This run uses the ASAP7 PDK with modified .lib files. The gates' delay, capacitance and power values were changed, so the results differ from those of the original ASAP7. The other PDK files (.lef, .gds, wire RC) are unchanged.

===== src/rtl/piezo_tune_seq_pkg.sv =====
// piezo_pkg: shared types and constants for the piezo tune sequencer.
//   seq_state_t  - sequencer states (IDLE, PLAY, GAP)
//   NOTE_*       - note periods fed to the piezo frequency counter
//   TUNE_LEN     - number of notes in the tune
//   note_entry_t - one tune ROM entry {per, dur}
package piezo_pkg;

   typedef enum logic [1:0] {
      IDLE = 2'd0,
      PLAY = 2'd1,
      GAP  = 2'd2
   } seq_state_t;

   localparam logic [14:0] NOTE_G6 = 15'd31888;
   localparam logic [14:0] NOTE_C7 = 15'd23889;
   localparam logic [14:0] NOTE_E7 = 15'd18960;

   localparam int unsigned TUNE_LEN = 4;

   typedef struct packed {
      logic [14:0] per;
      logic [1:0]  dur;
   } note_entry_t;

endpackage


===== src/rtl/piezo_tune_seq_if.sv =====
// piezo_tune_seq_if: control/output bundle of the piezo tune sequencer.
//   start, abort      - from the system control FSM
//   note_per, clr     - to the piezo frequency counter
//   busy, done        - status back to the system control FSM
// modport slave  : the sequencer side
// modport master : the controller / consumer side
interface piezo_tune_seq_if;

   logic        start;
   logic        abort;
   logic [14:0] note_per;
   logic        clr;
   logic        busy;
   logic        done;

   modport slave (
      input  start,
      input  abort,
      output note_per,
      output clr,
      output busy,
      output done
   );

   modport master (
      output start,
      output abort,
      input  note_per,
      input  clr,
      input  busy,
      input  done
   );

endinterface


===== src/rtl/piezo_tune_seq_rom.sv =====
// piezo_tune_rom: combinational tune table.
//   i_idx   - 2-bit note index
//   o_entry - {note period, duration in units}
module piezo_tune_rom
   import piezo_pkg::*;
(
   input  logic [1:0]  i_idx,
   output note_entry_t o_entry
);

   always_comb begin
      o_entry = '0;
      unique case (i_idx)
         2'd0:    o_entry = '{per: NOTE_G6, dur: 2'd1};
         2'd1:    o_entry = '{per: NOTE_C7, dur: 2'd1};
         2'd2:    o_entry = '{per: NOTE_E7, dur: 2'd1};
         default: o_entry = '{per: NOTE_G6, dur: 2'd2};
      endcase
   end

endmodule


===== src/rtl/piezo_tune_seq.sv =====
// piezo_tune_seq: plays a fixed four-note tune (G6, C7, E7, G6-long) with
// silent gaps between notes, driving note_per/clr of the piezo counter.
//   clk, rst  - clock, synchronous active-high reset
//   bus       - piezo_tune_seq_if.slave (start, abort, note_per, clr, busy, done)
// Parameters: DUR_SHIFT (duration unit = 2^DUR_SHIFT cycles), GAP_CYC (gap length).
// Build option: define PIEZO_FAST_SIM_EN to force a duration shift of 6.
module piezo_tune_seq
   import piezo_pkg::*;
#(
   parameter int unsigned DUR_SHIFT = 22,
   parameter int unsigned GAP_CYC   = 1048576
)(
   input  logic             clk,
   input  logic             rst,
   piezo_tune_seq_if.slave  bus
);

`ifdef PIEZO_FAST_SIM_EN
   localparam int unsigned EFF_SHIFT = 6;
`else
   localparam int unsigned EFF_SHIFT = DUR_SHIFT;
`endif

   localparam logic [23:0] GAP_LAST = 24'(GAP_CYC - 1);

   seq_state_t  r_state;
   logic [1:0]  r_note_idx;
   logic [24:0] r_dur_cnt;
   logic [23:0] r_gap_cnt;
   logic        r_done;

   seq_state_t  w_state_nxt;
   logic [1:0]  w_note_idx_nxt;
   logic [24:0] w_dur_cnt_nxt;
   logic [23:0] w_gap_cnt_nxt;
   logic        w_done_nxt;

   note_entry_t w_entry;
   logic [24:0] w_dur_last;
   logic        w_dur_tc;
   logic        w_gap_tc;

   piezo_tune_rom u_rom (
      .i_idx   (r_note_idx),
      .o_entry (w_entry)
   );

   // Terminal count of the current note, formed in the full 25-bit width.
   assign w_dur_last = (25'(w_entry.dur) << EFF_SHIFT) - 25'd1;
   assign w_dur_tc   = (r_dur_cnt == w_dur_last);
   assign w_gap_tc   = (r_gap_cnt == GAP_LAST);

   always_ff @(posedge clk) begin
      if (rst) begin
         r_state    <= IDLE;
         r_note_idx <= '0;
         r_dur_cnt  <= '0;
         r_gap_cnt  <= '0;
         r_done     <= 1'b0;
      end else begin
         r_state    <= w_state_nxt;
         r_note_idx <= w_note_idx_nxt;
         r_dur_cnt  <= w_dur_cnt_nxt;
         r_gap_cnt  <= w_gap_cnt_nxt;
         r_done     <= w_done_nxt;
      end
   end

   always_comb begin
      w_state_nxt    = r_state;
      w_note_idx_nxt = r_note_idx;
      w_dur_cnt_nxt  = r_dur_cnt;
      w_gap_cnt_nxt  = r_gap_cnt;
      w_done_nxt     = 1'b0;

      unique case (r_state)
         IDLE: begin
            w_note_idx_nxt = '0;
            w_dur_cnt_nxt  = '0;
            w_gap_cnt_nxt  = '0;
            if (bus.start) begin
               w_state_nxt = PLAY;
            end
         end
         PLAY: begin
            if (w_dur_tc) begin
               if (r_note_idx == 2'(TUNE_LEN - 1)) begin
                  w_state_nxt    = IDLE;
                  w_note_idx_nxt = '0;
                  w_done_nxt     = 1'b1;
               end else begin
                  w_state_nxt   = GAP;
                  w_gap_cnt_nxt = '0;
               end
            end else begin
               w_dur_cnt_nxt = r_dur_cnt + 25'd1;
            end
         end
         GAP: begin
            if (w_gap_tc) begin
               w_state_nxt    = PLAY;
               w_note_idx_nxt = r_note_idx + 2'd1;
               w_dur_cnt_nxt  = '0;
            end else begin
               w_gap_cnt_nxt = r_gap_cnt + 24'd1;
            end
         end
         default: begin
            w_state_nxt = IDLE;
         end
      endcase

      // Abort overrides every transition above, including a same-cycle done.
      if (bus.abort) begin
         w_state_nxt    = IDLE;
         w_note_idx_nxt = '0;
         w_dur_cnt_nxt  = '0;
         w_gap_cnt_nxt  = '0;
         w_done_nxt     = 1'b0;
      end
   end

   assign bus.note_per = (r_state == PLAY) ? w_entry.per : '0;
   assign bus.clr      = (r_state != PLAY);
   assign bus.busy     = (r_state != IDLE);
   assign bus.done     = r_done;

endmodule


===== src/flat_wrapper.sv =====
// flat-port wrapper written by rule: the top's interface ports become plain ports
module piezo_tune_seq_flat import piezo_pkg::*;
#(
   parameter int unsigned DUR_SHIFT = 22,
   parameter int unsigned GAP_CYC   = 1048576
)
  (clk, rst, bus_start, bus_abort, bus_note_per, bus_clr, bus_busy, bus_done);
  piezo_tune_seq_if bus_i ();
  input  logic clk;
  input  logic rst;
  input wire logic [$bits(bus_i.start)-1:0] bus_start;
  input wire logic [$bits(bus_i.abort)-1:0] bus_abort;
  output wire logic [$bits(bus_i.note_per)-1:0] bus_note_per;
  output wire logic [$bits(bus_i.clr)-1:0] bus_clr;
  output wire logic [$bits(bus_i.busy)-1:0] bus_busy;
  output wire logic [$bits(bus_i.done)-1:0] bus_done;
  assign bus_i.start = bus_start;
  assign bus_i.abort = bus_abort;
  assign bus_note_per = bus_i.note_per;
  assign bus_clr = bus_i.clr;
  assign bus_busy = bus_i.busy;
  assign bus_done = bus_i.done;
  piezo_tune_seq #(.DUR_SHIFT(DUR_SHIFT), .GAP_CYC(GAP_CYC)) u_core (.clk(clk), .rst(rst), .bus(bus_i));
endmodule

===== config.mk =====
export PLATFORM = asap7
export DESIGN_NAME = piezo_tune_seq_flat
export DESIGN_NICKNAME = d
export VERILOG_FILES = /design/src/rtl/piezo_tune_seq_pkg.sv /design/src/rtl/piezo_tune_seq_if.sv /design/src/rtl/piezo_tune_seq_rom.sv /design/src/rtl/piezo_tune_seq.sv /design/src/flat_wrapper.sv
export SDC_FILE = /design/constraint.sdc
export NUM_CORES = 1
export LEC_CHECK = 0
export ABC_AREA = 1
export BUFFER_PORTS_ARGS = -buffer_cell BUFx4_ASAP7_75t_R
export CAP_MARGIN = 20
export CORE_UTILIZATION = 43
export CORNER = TC
export CTS_CLUSTER_DIAMETER = 5
export DETAILED_ROUTE_END_ITERATION = 8
export GPL_ROUTABILITY_DRIVEN = 0
export HOLD_SLACK_MARGIN = 8.0
export SLEW_MARGIN = 20
export SYNTH_ARGS = -nofsm -noshare
export SYNTH_HDL_FRONTEND = slang
export SYNTH_SLANG_ARGS = --single-unit
export TC_NLDM_LIB_FILES = /design/modified/asap7sc7p5t_AO_RVT_TT_nldm_211120.lib /design/modified/asap7sc7p5t_INVBUF_RVT_TT_nldm_220122.lib /design/modified/asap7sc7p5t_OA_RVT_TT_nldm_211120.lib /design/modified/asap7sc7p5t_SIMPLE_RVT_TT_nldm_211120.lib /design/modified/asap7sc7p5t_SEQ_RVT_TT_nldm_220123.lib

===== constraint.sdc =====
# times in ps, capacitances in fF
create_clock -name clk -period 220 [get_ports clk]
set_input_delay 11 -clock clk [delete_from_list [all_inputs] [get_ports clk]]
set_output_delay 11 -clock clk [all_outputs]
set_load 1 [all_outputs]

===== asap7_excerpts/config.mk =====
# From asap7/config.mk (excerpt)
# A value set with ?= is a default, which the design's own settings replace.
export DONT_USE_CELLS          = *x1p*_ASAP7* *xp*_ASAP7*
export DONT_USE_CELLS          += SDF* ICG*
export IO_PLACER_H             ?= M4
export IO_PLACER_V             ?= M5
export MIN_ROUTING_LAYER       ?= M2
export MIN_CLK_ROUTING_LAYER   ?= M4
export MAX_ROUTING_LAYER       ?= M7

===== asap7_excerpts/tech.lef =====
# From asap7/lef/asap7_tech_1x_201209.lef (excerpt)
LAYER M2
  TYPE ROUTING ;
  DIRECTION HORIZONTAL ;
  WIDTH 0.018 ;
  PITCH 0.045 0.036 ;
END M2
LAYER M3
  TYPE ROUTING ;
  DIRECTION VERTICAL ;
  PITCH 0.036 ;
  WIDTH 0.018 ;
END M3
LAYER M4
  TYPE ROUTING ;
  DIRECTION HORIZONTAL ;
  PITCH 0.048 ;
  WIDTH 0.024 ;
END M4
LAYER M5
  TYPE ROUTING ;
  DIRECTION VERTICAL ;
  PITCH 0.048 ;
  WIDTH 0.024 ;
END M5
LAYER M6
  TYPE ROUTING ;
  DIRECTION HORIZONTAL ;
  PITCH 0.064 ;
  WIDTH 0.032 ;
END M6
LAYER M7
  TYPE ROUTING ;
  DIRECTION VERTICAL ;
  PITCH 0.064 ;
  WIDTH 0.032 ;
  TYPE ROUTING ;
  DIRECTION VERTICAL ;
END M7
# From asap7/lef/asap7sc7p5t_28_R_1x_220121a.lef (excerpt)
SITE asap7sc7p5t
  CLASS CORE ;
  SIZE 0.054 BY 0.270 ;
END asap7sc7p5t

===== asap7_excerpts/setRC.tcl =====
# From asap7/setRC.tcl (excerpt)
# kohm/um and fF/um, for estimates until the routed wires are extracted.
set_layer_rc -layer M2 -resistance 4.62311E-02 -capacitance 1.84542E-01
set_layer_rc -layer M3 -resistance 3.63251E-02 -capacitance 1.53955E-01
set_layer_rc -layer M4 -resistance 2.03083E-02 -capacitance 1.89434E-01
set_layer_rc -layer M5 -resistance 1.93005E-02 -capacitance 1.71593E-01
set_layer_rc -layer M6 -resistance 1.18619E-02 -capacitance 1.76146E-01
set_layer_rc -layer M7 -resistance 1.25311E-02 -capacitance 1.47030E-01
set_wire_rc -signal -resistance 3.23151E-02 -capacitance 1.73323E-01
set_wire_rc -clock -resistance 5.13971E-02 -capacitance 1.44549E-01

===== asap7_excerpts/modified/cells.lib =====
/* modified .lib: these are not the original PDK's values */
/* An excerpt, not the whole library; the values are the modified ones that the flow read. Cells:
   for some kinds of gate, the type with the most total area after synthesis. It also covers part of
   the worst setup path after layout. Some of that path's arcs have their delay table, with only the
   index points near the path's slews and loads. The other tables are samples, cut to their first
   index points. Units and nominal conditions, the same in each file, are given once. Other cells,
   attributes and tables are omitted. */
/* /design/modified/asap7sc7p5t_AO_RVT_TT_nldm_211120.lib (modified) */
library (asap7sc7p5t_AO_RVT_TT_nldm_211120) {
  delay_model : table_lookup;
  capacitive_load_unit (1,ff);
  leakage_power_unit : "1pW";
  time_unit : "1ps";
  voltage_unit : "1V";
  input_threshold_pct_fall : 50;
  input_threshold_pct_rise : 50;
  nom_voltage : 0.7;
  output_threshold_pct_fall : 50;
  output_threshold_pct_rise : 50;
  slew_lower_threshold_pct_fall : 10;
  slew_lower_threshold_pct_rise : 10;
  slew_upper_threshold_pct_fall : 90;
  slew_upper_threshold_pct_rise : 90;
  lu_table_template (delay_template_7x7_x1) {
    variable_1 : input_net_transition;
    variable_2 : total_output_net_capacitance;
  }
  power_lut_template (power_template_7x7_x1) {
    variable_1 : input_transition_time;
    variable_2 : total_output_net_capacitance;
  }
  cell (AOI21x1_ASAP7_75t_R) {
    area : 0.11664;
    leakage_power () {
      value : 199.326;
    }
    pin (Y) {
      direction : output;
      function : "(!A1 * !B) + (!A2 * !B)";
      max_capacitance : 23.04;
      timing () {
        related_pin : "A1";
        timing_sense : negative_unate;
        timing_type : combinational;
        cell_rise (delay_template_7x7_x1) {
          index_1 ("5, 10");
          index_2 ("0.36, 0.72");
          values ( \
            "5.51007, 6.54053", \
            "6.35113, 7.37181" \
          );
        }
      }
      internal_power () {
        related_pin : "B";
        when : "(!A1 * !A2)";
        rise_power (power_template_7x7_x1) {
          index_1 ("5, 10");
          index_2 ("0.36, 0.72, 1.44");
          values ( \
            "0.36273, 0.368374, 0.375261", \
            "0.354514, 0.361534, 0.367885" \
          );
        }
      }
    }
    pin (A1) {
      direction : input;
      capacitance : 0.845515;
      rise_capacitance : 0.835111;
      fall_capacitance : 0.845515;
    }
    pin (A2) {
      direction : input;
      capacitance : 0.7321;
      rise_capacitance : 0.7321;
      fall_capacitance : 0.731473;
    }
    pin (B) {
      direction : input;
      capacitance : 0.862121;
      rise_capacitance : 0.862121;
      fall_capacitance : 0.860624;
    }
  }
}
/* /design/modified/asap7sc7p5t_INVBUF_RVT_TT_nldm_220122.lib (modified) */
library (asap7sc7p5t_INVBUF_RVT_TT_nldm_211120) {
  lu_table_template (delay_template_7x7_x1) {
    variable_1 : input_net_transition;
    variable_2 : total_output_net_capacitance;
  }
  cell (BUFx10_ASAP7_75t_R) {
    area : 0.20412;
    pin (Y) {
      direction : output;
      function : "A";
      max_capacitance : 368.64;
      timing () {
        related_pin : "A";
        timing_sense : positive_unate;
        timing_type : combinational;
        cell_rise (delay_template_7x7_x1) {
          index_1 ("20, 40");
          index_2 ("5.76, 11.52");
          values ( \
            "24.2389, 27.2713", \
            "30.2936, 33.3681" \
          );
        }
      }
    }
    pin (A) {
      direction : input;
      capacitance : 1.05004;
      rise_capacitance : 1.05004;
      fall_capacitance : 1.04986;
    }
  }
  cell (BUFx2_ASAP7_75t_R) {
    area : 0.0729;
    leakage_power () {
      value : 180.082;
    }
    pin (Y) {
      direction : output;
      function : "A";
      max_capacitance : 92.16;
    }
    pin (A) {
      direction : input;
      capacitance : 0.464823;
      rise_capacitance : 0.464823;
      fall_capacitance : 0.46478;
    }
  }
  cell (BUFx4_ASAP7_75t_R) {
    area : 0.10206;
    pin (Y) {
      direction : output;
      function : "A";
      max_capacitance : 184.32;
      timing () {
        related_pin : "A";
        timing_sense : positive_unate;
        timing_type : combinational;
        cell_rise (delay_template_7x7_x1) {
          index_1 ("10, 20");
          index_2 ("2.88, 5.76");
          values ( \
            "24.6465, 28.5196", \
            "28.1078, 31.8018" \
          );
        }
      }
    }
    pin (A) {
      direction : input;
      capacitance : 0.468713;
      rise_capacitance : 0.468713;
      fall_capacitance : 0.468577;
    }
  }
  cell (INVx1_ASAP7_75t_R) {
    area : 0.04374;
    leakage_power () {
      value : 70.0876;
    }
    pin (Y) {
      direction : output;
      function : "!A";
      max_capacitance : 46.08;
      timing () {
        related_pin : "A";
        timing_sense : negative_unate;
        timing_type : combinational;
        cell_rise (delay_template_7x7_x1) {
          index_1 ("5, 10, 20");
          index_2 ("0.72, 1.44");
          values ( \
            "6.90715, 9.84125", \
            "8.69936, 11.6159", \
            "11.5932, 15.2686" \
          );
        }
      }
    }
    pin (A) {
      direction : input;
      capacitance : 0.508341;
      rise_capacitance : 0.508341;
      fall_capacitance : 0.508111;
    }
  }
}
/* /design/modified/asap7sc7p5t_OA_RVT_TT_nldm_211120.lib (modified) */
library (asap7sc7p5t_OA_RVT_TT_nldm_211120) {
  lu_table_template (delay_template_7x7_x1) {
    variable_1 : input_net_transition;
    variable_2 : total_output_net_capacitance;
  }
  power_lut_template (power_template_7x7_x1) {
    variable_1 : input_transition_time;
    variable_2 : total_output_net_capacitance;
  }
  cell (OAI21x1_ASAP7_75t_R) {
    area : 0.11664;
    leakage_power () {
      value : 210.127;
    }
    pin (Y) {
      direction : output;
      function : "(!A1 * !A2) + (!B)";
      max_capacitance : 46.08;
      timing () {
        related_pin : "A1";
        timing_sense : negative_unate;
        timing_type : combinational;
        cell_rise (delay_template_7x7_x1) {
          index_1 ("5, 10");
          index_2 ("0.72, 1.44");
          values ( \
            "6.71554, 8.56791", \
            "7.70159, 9.57255" \
          );
        }
      }
      internal_power () {
        related_pin : "B";
        when : "(!A1 * A2)";
        rise_power (power_template_7x7_x1) {
          index_1 ("5, 10");
          index_2 ("0.72, 1.44, 2.88");
          values ( \
            "0.350216, 0.353978, 0.360022", \
            "0.340015, 0.346828, 0.349304" \
          );
        }
      }
    }
    pin (A1) {
      direction : input;
      capacitance : 1.12352;
      rise_capacitance : 1.12352;
      fall_capacitance : 1.10802;
    }
    pin (A2) {
      direction : input;
      capacitance : 0.962022;
      rise_capacitance : 0.962022;
      fall_capacitance : 0.961946;
    }
    pin (B) {
      direction : input;
      capacitance : 1.2632;
      rise_capacitance : 1.26104;
      fall_capacitance : 1.2632;
    }
  }
}
/* /design/modified/asap7sc7p5t_SIMPLE_RVT_TT_nldm_211120.lib (modified) */
library (asap7sc7p5t_SIMPLE_RVT_TT_nldm_211120) {
  lu_table_template (delay_template_7x7_x1) {
    variable_1 : input_net_transition;
    variable_2 : total_output_net_capacitance;
  }
  cell (AND3x1_ASAP7_75t_R) {
    area : 0.08748;
    leakage_power () {
      value : 140.056;
    }
    pin (Y) {
      direction : output;
      function : "(A * B * C)";
      max_capacitance : 46.08;
      timing () {
        related_pin : "A";
        timing_sense : positive_unate;
        timing_type : combinational;
        cell_rise (delay_template_7x7_x1) {
          index_1 ("10, 20");
          index_2 ("0.72, 1.44, 2.88");
          values ( \
            "15.0794, 17.5687, 21.725", \
            "16.9423, 19.3601, 23.5573" \
          );
        }
      }
    }
    pin (A) {
      direction : input;
      capacitance : 0.471804;
      rise_capacitance : 0.471282;
      fall_capacitance : 0.471804;
    }
    pin (B) {
      direction : input;
      capacitance : 0.442412;
      rise_capacitance : 0.442412;
      fall_capacitance : 0.432881;
    }
    pin (C) {
      direction : input;
      capacitance : 0.441832;
      rise_capacitance : 0.441832;
      fall_capacitance : 0.431422;
    }
  }
  cell (NAND2x1_ASAP7_75t_R) {
    area : 0.08748;
    leakage_power () {
      value : 204.368;
    }
    pin (Y) {
      direction : output;
      function : "(!A) + (!B)";
      max_capacitance : 46.08;
      timing () {
        related_pin : "A";
        timing_sense : negative_unate;
        timing_type : combinational;
        cell_rise (delay_template_7x7_x1) {
          index_1 ("5, 10, 20");
          index_2 ("0.72, 1.44, 2.88");
          values ( \
            "9.23562, 11.8738, 17.0193", \
            "10.7623, 13.4871, 18.6154", \
            "14.0181, 16.6915, 21.8834" \
          );
        }
      }
    }
    pin (A) {
      direction : input;
      capacitance : 0.990183;
      rise_capacitance : 0.990183;
      fall_capacitance : 0.953971;
    }
    pin (B) {
      direction : input;
      capacitance : 0.990331;
      rise_capacitance : 0.988843;
      fall_capacitance : 0.990331;
    }
  }
  cell (NOR2x1_ASAP7_75t_R) {
    area : 0.08748;
    leakage_power () {
      value : 96.8341;
    }
    pin (Y) {
      direction : output;
      function : "(!A * !B)";
      max_capacitance : 46.08;
      timing () {
        related_pin : "A";
        timing_sense : negative_unate;
        timing_type : combinational;
        cell_rise (delay_template_7x7_x1) {
          index_1 ("20, 40");
          index_2 ("1.44, 2.88");
          values ( \
            "13.8582, 18.6017", \
            "17.1083, 22.7012" \
          );
        }
      }
    }
    pin (A) {
      direction : input;
      capacitance : 1.04141;
      rise_capacitance : 1.00229;
      fall_capacitance : 1.04141;
    }
    pin (B) {
      direction : input;
      capacitance : 1.05787;
      rise_capacitance : 1.05787;
      fall_capacitance : 1.0553;
    }
  }
  cell (OR3x1_ASAP7_75t_R) {
    area : 0.08748;
    leakage_power () {
      value : 126.447;
    }
    pin (Y) {
      direction : output;
      function : "(A) + (B) + (C)";
      max_capacitance : 46.08;
      timing () {
        related_pin : "A";
        timing_sense : positive_unate;
        timing_type : combinational;
        cell_rise (delay_template_7x7_x1) {
          index_1 ("5, 10, 20");
          index_2 ("0.72, 1.44");
          values ( \
            "10.2446, 12.601", \
            "11.5349, 13.8869", \
            "13.7487, 16.1063" \
          );
        }
      }
    }
    pin (A) {
      direction : input;
      capacitance : 0.63883;
      rise_capacitance : 0.63883;
      fall_capacitance : 0.636565;
    }
    pin (B) {
      direction : input;
      capacitance : 0.597307;
      rise_capacitance : 0.585082;
      fall_capacitance : 0.597307;
    }
    pin (C) {
      direction : input;
      capacitance : 0.597616;
      rise_capacitance : 0.584251;
      fall_capacitance : 0.597616;
    }
  }
  cell (TIELOx1_ASAP7_75t_R) {
    area : 0.04374;
    leakage_power () {
      value : 3.3774;
    }
    pin (L) {
      direction : output;
      function : "0";
    }
  }
  cell (XOR2x2_ASAP7_75t_R) {
    area : 0.16038;
    leakage_power () {
      value : 449.875;
    }
    pin (Y) {
      direction : output;
      function : "(A * !B) + (!A * B)";
      max_capacitance : 92.16;
      timing () {
        related_pin : "A";
        timing_sense : positive_unate;
        timing_type : combinational;
        when : "!B";
        cell_rise (delay_template_7x7_x1) {
          index_1 ("5, 10, 20");
          index_2 ("1.44, 2.88, 5.76");
          values ( \
            "12.5425, 14.6697, 18.3153", \
            "13.1994, 15.3251, 18.9706", \
            "14.4173, 16.533, 20.1659" \
          );
        }
      }
    }
    pin (A) {
      direction : input;
      capacitance : 0.893212;
      rise_capacitance : 0.813973;
      fall_capacitance : 0.893212;
    }
    pin (B) {
      direction : input;
      capacitance : 0.94287;
      rise_capacitance : 0.94287;
      fall_capacitance : 0.935407;
    }
  }
}
/* /design/modified/asap7sc7p5t_SEQ_RVT_TT_nldm_220123.lib (modified) */
library (asap7sc7p5t_SEQ_RVT_TT_nldm_220123) {
  lu_table_template (delay_template_7x7) {
    variable_1 : input_net_transition;
    variable_2 : total_output_net_capacitance;
  }
  power_lut_template (passive_power_template_7x1) {
    variable_1 : input_transition_time;
  }
  cell (DFFHQNx1_ASAP7_75t_R) {
    area : 0.2916;
    leakage_power () {
      value : 335.416;
    }
    pin (QN) {
      direction : output;
      function : "IQN";
      max_capacitance : 46.08;
    }
    pin (CLK) {
      direction : input;
      capacitance : 0.498473;
      rise_capacitance : 0.49819;
      fall_capacitance : 0.498473;
      internal_power () {
        when : "(!D * !QN)";
        fall_power (passive_power_template_7x1) {
          index_1 ("5, 10, 20");
          values ( \
            "0.625482, 0.621741, 0.615312" \
          );
        }
      }
    }
    pin (D) {
      direction : input;
      capacitance : 0.586763;
      rise_capacitance : 0.586763;
      fall_capacitance : 0.583491;
    }
    ff (IQN,IQNN) {
      clocked_on : "CLK";
      next_state : "!D";
    }
  }
  cell (DFFHQNx2_ASAP7_75t_R) {
    area : 0.30618;
    pin (QN) {
      direction : output;
      function : "IQN";
      max_capacitance : 92.16;
      timing () {
        related_pin : "CLK";
        timing_sense : non_unate;
        timing_type : rising_edge;
        cell_fall (delay_template_7x7) {
          index_1 ("20, 40");
          index_2 ("5.76, 11.52");
          values ( \
            "45.6925, 53.793", \
            "49.0335, 57.1357" \
          );
        }
      }
    }
    pin (CLK) {
      direction : input;
      capacitance : 0.498602;
      rise_capacitance : 0.498602;
      fall_capacitance : 0.498242;
    }
    pin (D) {
      direction : input;
      capacitance : 0.58698;
      rise_capacitance : 0.58698;
      fall_capacitance : 0.583668;
    }
    ff (IQN,IQNN) {
      clocked_on : "CLK";
      next_state : "!D";
    }
  }
}

# results with the modified .lib
### Use of the excerpt's cells after synthesis

Instances and area
* DFFHQNx1: count 54, area 15.746 µm²
* AOI21x1: count 60, area 6.998 µm²
* OAI21x1: count 34, area 3.966 µm²
* NAND2x1: count 35, area 3.062 µm²
* AND3x1: count 29, area 2.537 µm²
* NOR2x1: count 29, area 2.537 µm²
* INVx1: count 56, area 2.449 µm²
* XOR2x2: count 13, area 2.085 µm²
* BUFx2: count 20, area 1.458 µm²
* OR3x1: count 11, area 0.962 µm²
* TIELOx1: count 1, area 0.044 µm²
* types not in the excerpt (19): count 116, area 12.306 µm²
* total: count 458, area 54.150 µm²

### Slew, load and delay along the final worst setup path

Loads are pin plus wire capacitance. Wire resistance can move a delay away from a plain table lookup.

* path kind: register to output
* launch clock arrival: 58.3 ps

Arcs
* DFFHQNx2: pins CLK->QN, transitions rise->fall, wire delay to the input 0.0 ps, slew at the input 29.9 ps, fanout 5, output load 6.37 fF, cell delay 48.0 ps
* NOR2x1: pins A->Y, transitions fall->rise, wire delay to the input 0.3 ps, slew at the input 25.7 ps, fanout 3, output load 2.88 fF, cell delay 19.7 ps
* BUFx10: pins A->Y, transitions rise->rise, wire delay to the input 0.2 ps, slew at the input 25.8 ps, fanout 12, output load 9.93 fF, cell delay 27.4 ps
* AND3x1: pins A->Y, transitions rise->rise, wire delay to the input 2.3 ps, slew at the input 17.8 ps, fanout 3, output load 1.77 fF, cell delay 19.8 ps
* BUFx4: pins A->Y, transitions rise->rise, wire delay to the input 0.2 ps, slew at the input 14.5 ps, fanout 1, output load 1.16 fF, cell delay 23.9 ps

* data arrival time: 200.4 ps
* data required time: 209.0 ps
* setup slack: 8.6 ps

# results with the modified .lib
==> results.cfg <==
[place]
io_buffer_count = 17
placed_area_sq_um = 57.0
post-dp-hpwl_microns = 625
dp_slack_ps = 12.6

[sta]
rsz0062_at_grt = false
fin_worst_skew_ps = 4.01
relSlewSlack_pct = 73.0
layout_min_cycle_time_ps = 211
setup_violations = 0
finalMaxSlewViolations = 0
finalWorstSetupSlack_ps = 8.65
final_hold_viol_count = 0
worst_pin_slew_ps = 86.5
min_period_over_period_pct = 96.1
fmax_mhz = 4730
fin_tns_setup_ps = 0

[critical_path]
worstPathArrival_ps = 200
worstReg2RegStart = u_core.r_dur_cnt[0]
setup.worst_path.end = bus_note_per[6]
startpoint_type = register
timing.rr.end = u_core.r_dur_cnt[12]
cp-end-kind = primary output
rrSetupSlack_ps = 13
crit_required_ps = 209
path_class = register to primary output
reg2reg_depth = 8
crit_start = u_core.r_state[0]
critPathMaxFanout = 12

[floorplanning]
die-area_sq_um = 175
die_h_microns = 13.2
core_area_sq_um = 124
rows = 41
io_pins = 22
die_x_microns = 13.2
initial_utilization_pct = 43.8

[layout]
diodes = 0
final_cell_area_sq_um = 58.4
area_delta_synth_final_pct = 7.78
layout-drive-gt1-share_pct = 22.3
final_nets = 478
final_common_cell = AOI21x1
fillers = 680
post-route-util_pct = 47.2
mostFrequentLayoutCells = AOI21x1, INVx1, DFFHQNx1

[drt]
wl_per_cell_microns = 1.59
drc = 0
ant_nets = 0
dr.first_iter.drc_count = 55
drt-m2-wl_microns = 374
wirelength_microns = 887
dr_total_vias = 3594
m4_length_microns = 44
dr.pass1.iters = 4
vias_per_cell = 6.45
dr_wl_m3_microns = 451

[synthesis]
synth_area_leaders = DFFHQNx1, AOI21x1, OAI21x1, AO21x1, NAND2x1
netlist_area_sq_um = 54.2
yosysTopAreaCellShare_pct = 29.1
synth_cell_types = 30
synth_seq_cells = 54
syn_avg_cell_area_sq_um = 0.118
syn_inst = 458
ys_seq_area_share_pct = 29.1
synth_ff_type = DFFHQNx1
synthArstFlopShare_pct = 0
synth_warnings = 1
synth.largest_area_cell = DFFHQNx1

[power]
vdd_drop_max_v = 0.00491
comb_power_share_pct = 10.2
p_int_uw = 375
p_leak_uw = 0.0792
p_switching_uw = 127
p_clk_share_pct = 26.7
switching_share_pct = 25.3
power_density_nw_per_um2 = 8620
power_frac_seq_pct = 63.1

[grt]
grt_max_degree = 28
grt.total_usage_pct = 6.50
grt_pass1_wl_microns = 1520
gr-total-overflow = 0
grt_pass1_vias = 3451

[status]
status = completed

[flow_run]
max_cap_violations = 0

[hold_path]
hold_path.class = primary input to register

[clock_tree]
cts.sinks = 54
h-tree-depth = 2
clk_latency_ps = 58
cts_tree = done
clockBufferDepth = 2
cts_root_buffer = BUFx4
cts_buffers = 5
clk_pin_slew_ps = 30
==> what timing repair did <==
| action | CTS | global route |
|---|---|---|
| pin swaps | 0 | 0 |
| hold endpoints to repair | 5 | 0 |
| setup buffers | 0 | 1 |
| cloned | 1 | 0 |
| endpoints found under the setup margin | 9 | 4 |
| hold buffers | 5 | 0 |
| resized for setup | 6 | 0 |
==> worst max-delay path, cell delays in order, from the launching register on <==
cell,delay (ps)
DFFHQNx2,48
NOR2x1,20
BUFx10,27
AND3x1,20
BUFx4,24
==> routing by layer <==
metal,share of wire (%),global-route usage (%)
M2,42,14.5
M4,5.0,1.88
M7,0,0
M3,51,13.6
M5,1.9,1.59
M6,0,0
==> flip-flops by register name, indices dropped and copies added (netlist names) <==
signal             cells
u_core.r_dur_cnt      25
u_core.r_state         2
u_core.bus.done        1
u_core.r_gap_cnt      24
u_core.r_note_idx      2
==> stage by stage <==
step           hold WS (ps)  total power (uW)  std cells
5_1_grt                15.5               519        557
4_1_cts                14.9               509        556
3_3_place_gp           39.4               380        542
2_1_floorplan          24.6               371        461
3_5_place_dp           39.3               380        542
6_report               15.8               503        557
==> area by class of cell <==
type,instances,area [sq um],share of cell area (%)
Multi-Input combinational cell,313,32.7,56.1
Sequential cell,54,15.8,27.0
Timing Repair Buffer,39,4.07,6.97
Inverter,57,2.55,4.37
Tap cell,82,2.39,4.10
Clock buffer,5,0.510,0.874
Clock inverter,3,0.175,0.300
Tie cell,4,0.175,0.300
==> Yosys cell counts, types with 11 or more instances <==
library cell,count
BUFx2,20
INVx1,56
OAI21x1,34
NOR2x1,29
DFFHQNx1,54
AOI21x1,60
OR3x1,11
AND3x1,29
AND2x2,22
NAND2x1,35
AO21x1,44
XOR2x2,13
==> power groups by stage <==
stage                     combinational, uW  clock [uW]  sequential (uW)
after floorplan                        40.4           0              330
after global placement                 48.7           0              331
after detailed placement               48.6           0              331
after CTS                              51.7         140              317
after global routing                   54.2         148              317
final                                  51.2         134              317
==> worst min-delay path by stage <==
stage	from	endpoint	cells past startpoint
final	bus_abort	u_core.r_dur_cnt[24]	5
after global routing	bus_start	u_core.r_state[0]	6
after detailed placement	u_core.r_gap_cnt[19]	u_core.r_gap_cnt[19]	2
after global placement	u_core.r_gap_cnt[18]	u_core.r_gap_cnt[18]	2
after floorplan	rst	u_core.r_gap_cnt[13]	2
after CTS	bus_start	u_core.r_state[0]	6
==> kinds of logic after synthesis <==
logic type             synth area share (%)
buffers and inverters                  10.4
AND/OR/NAND/NOR                        26.3
AO/OA/AOI/OAI                          29.2
XOR/XNOR                               5.04
other                                0.0808
flip-flops                             29.1
Note: power is estimated with default switching activity, not from simulation.
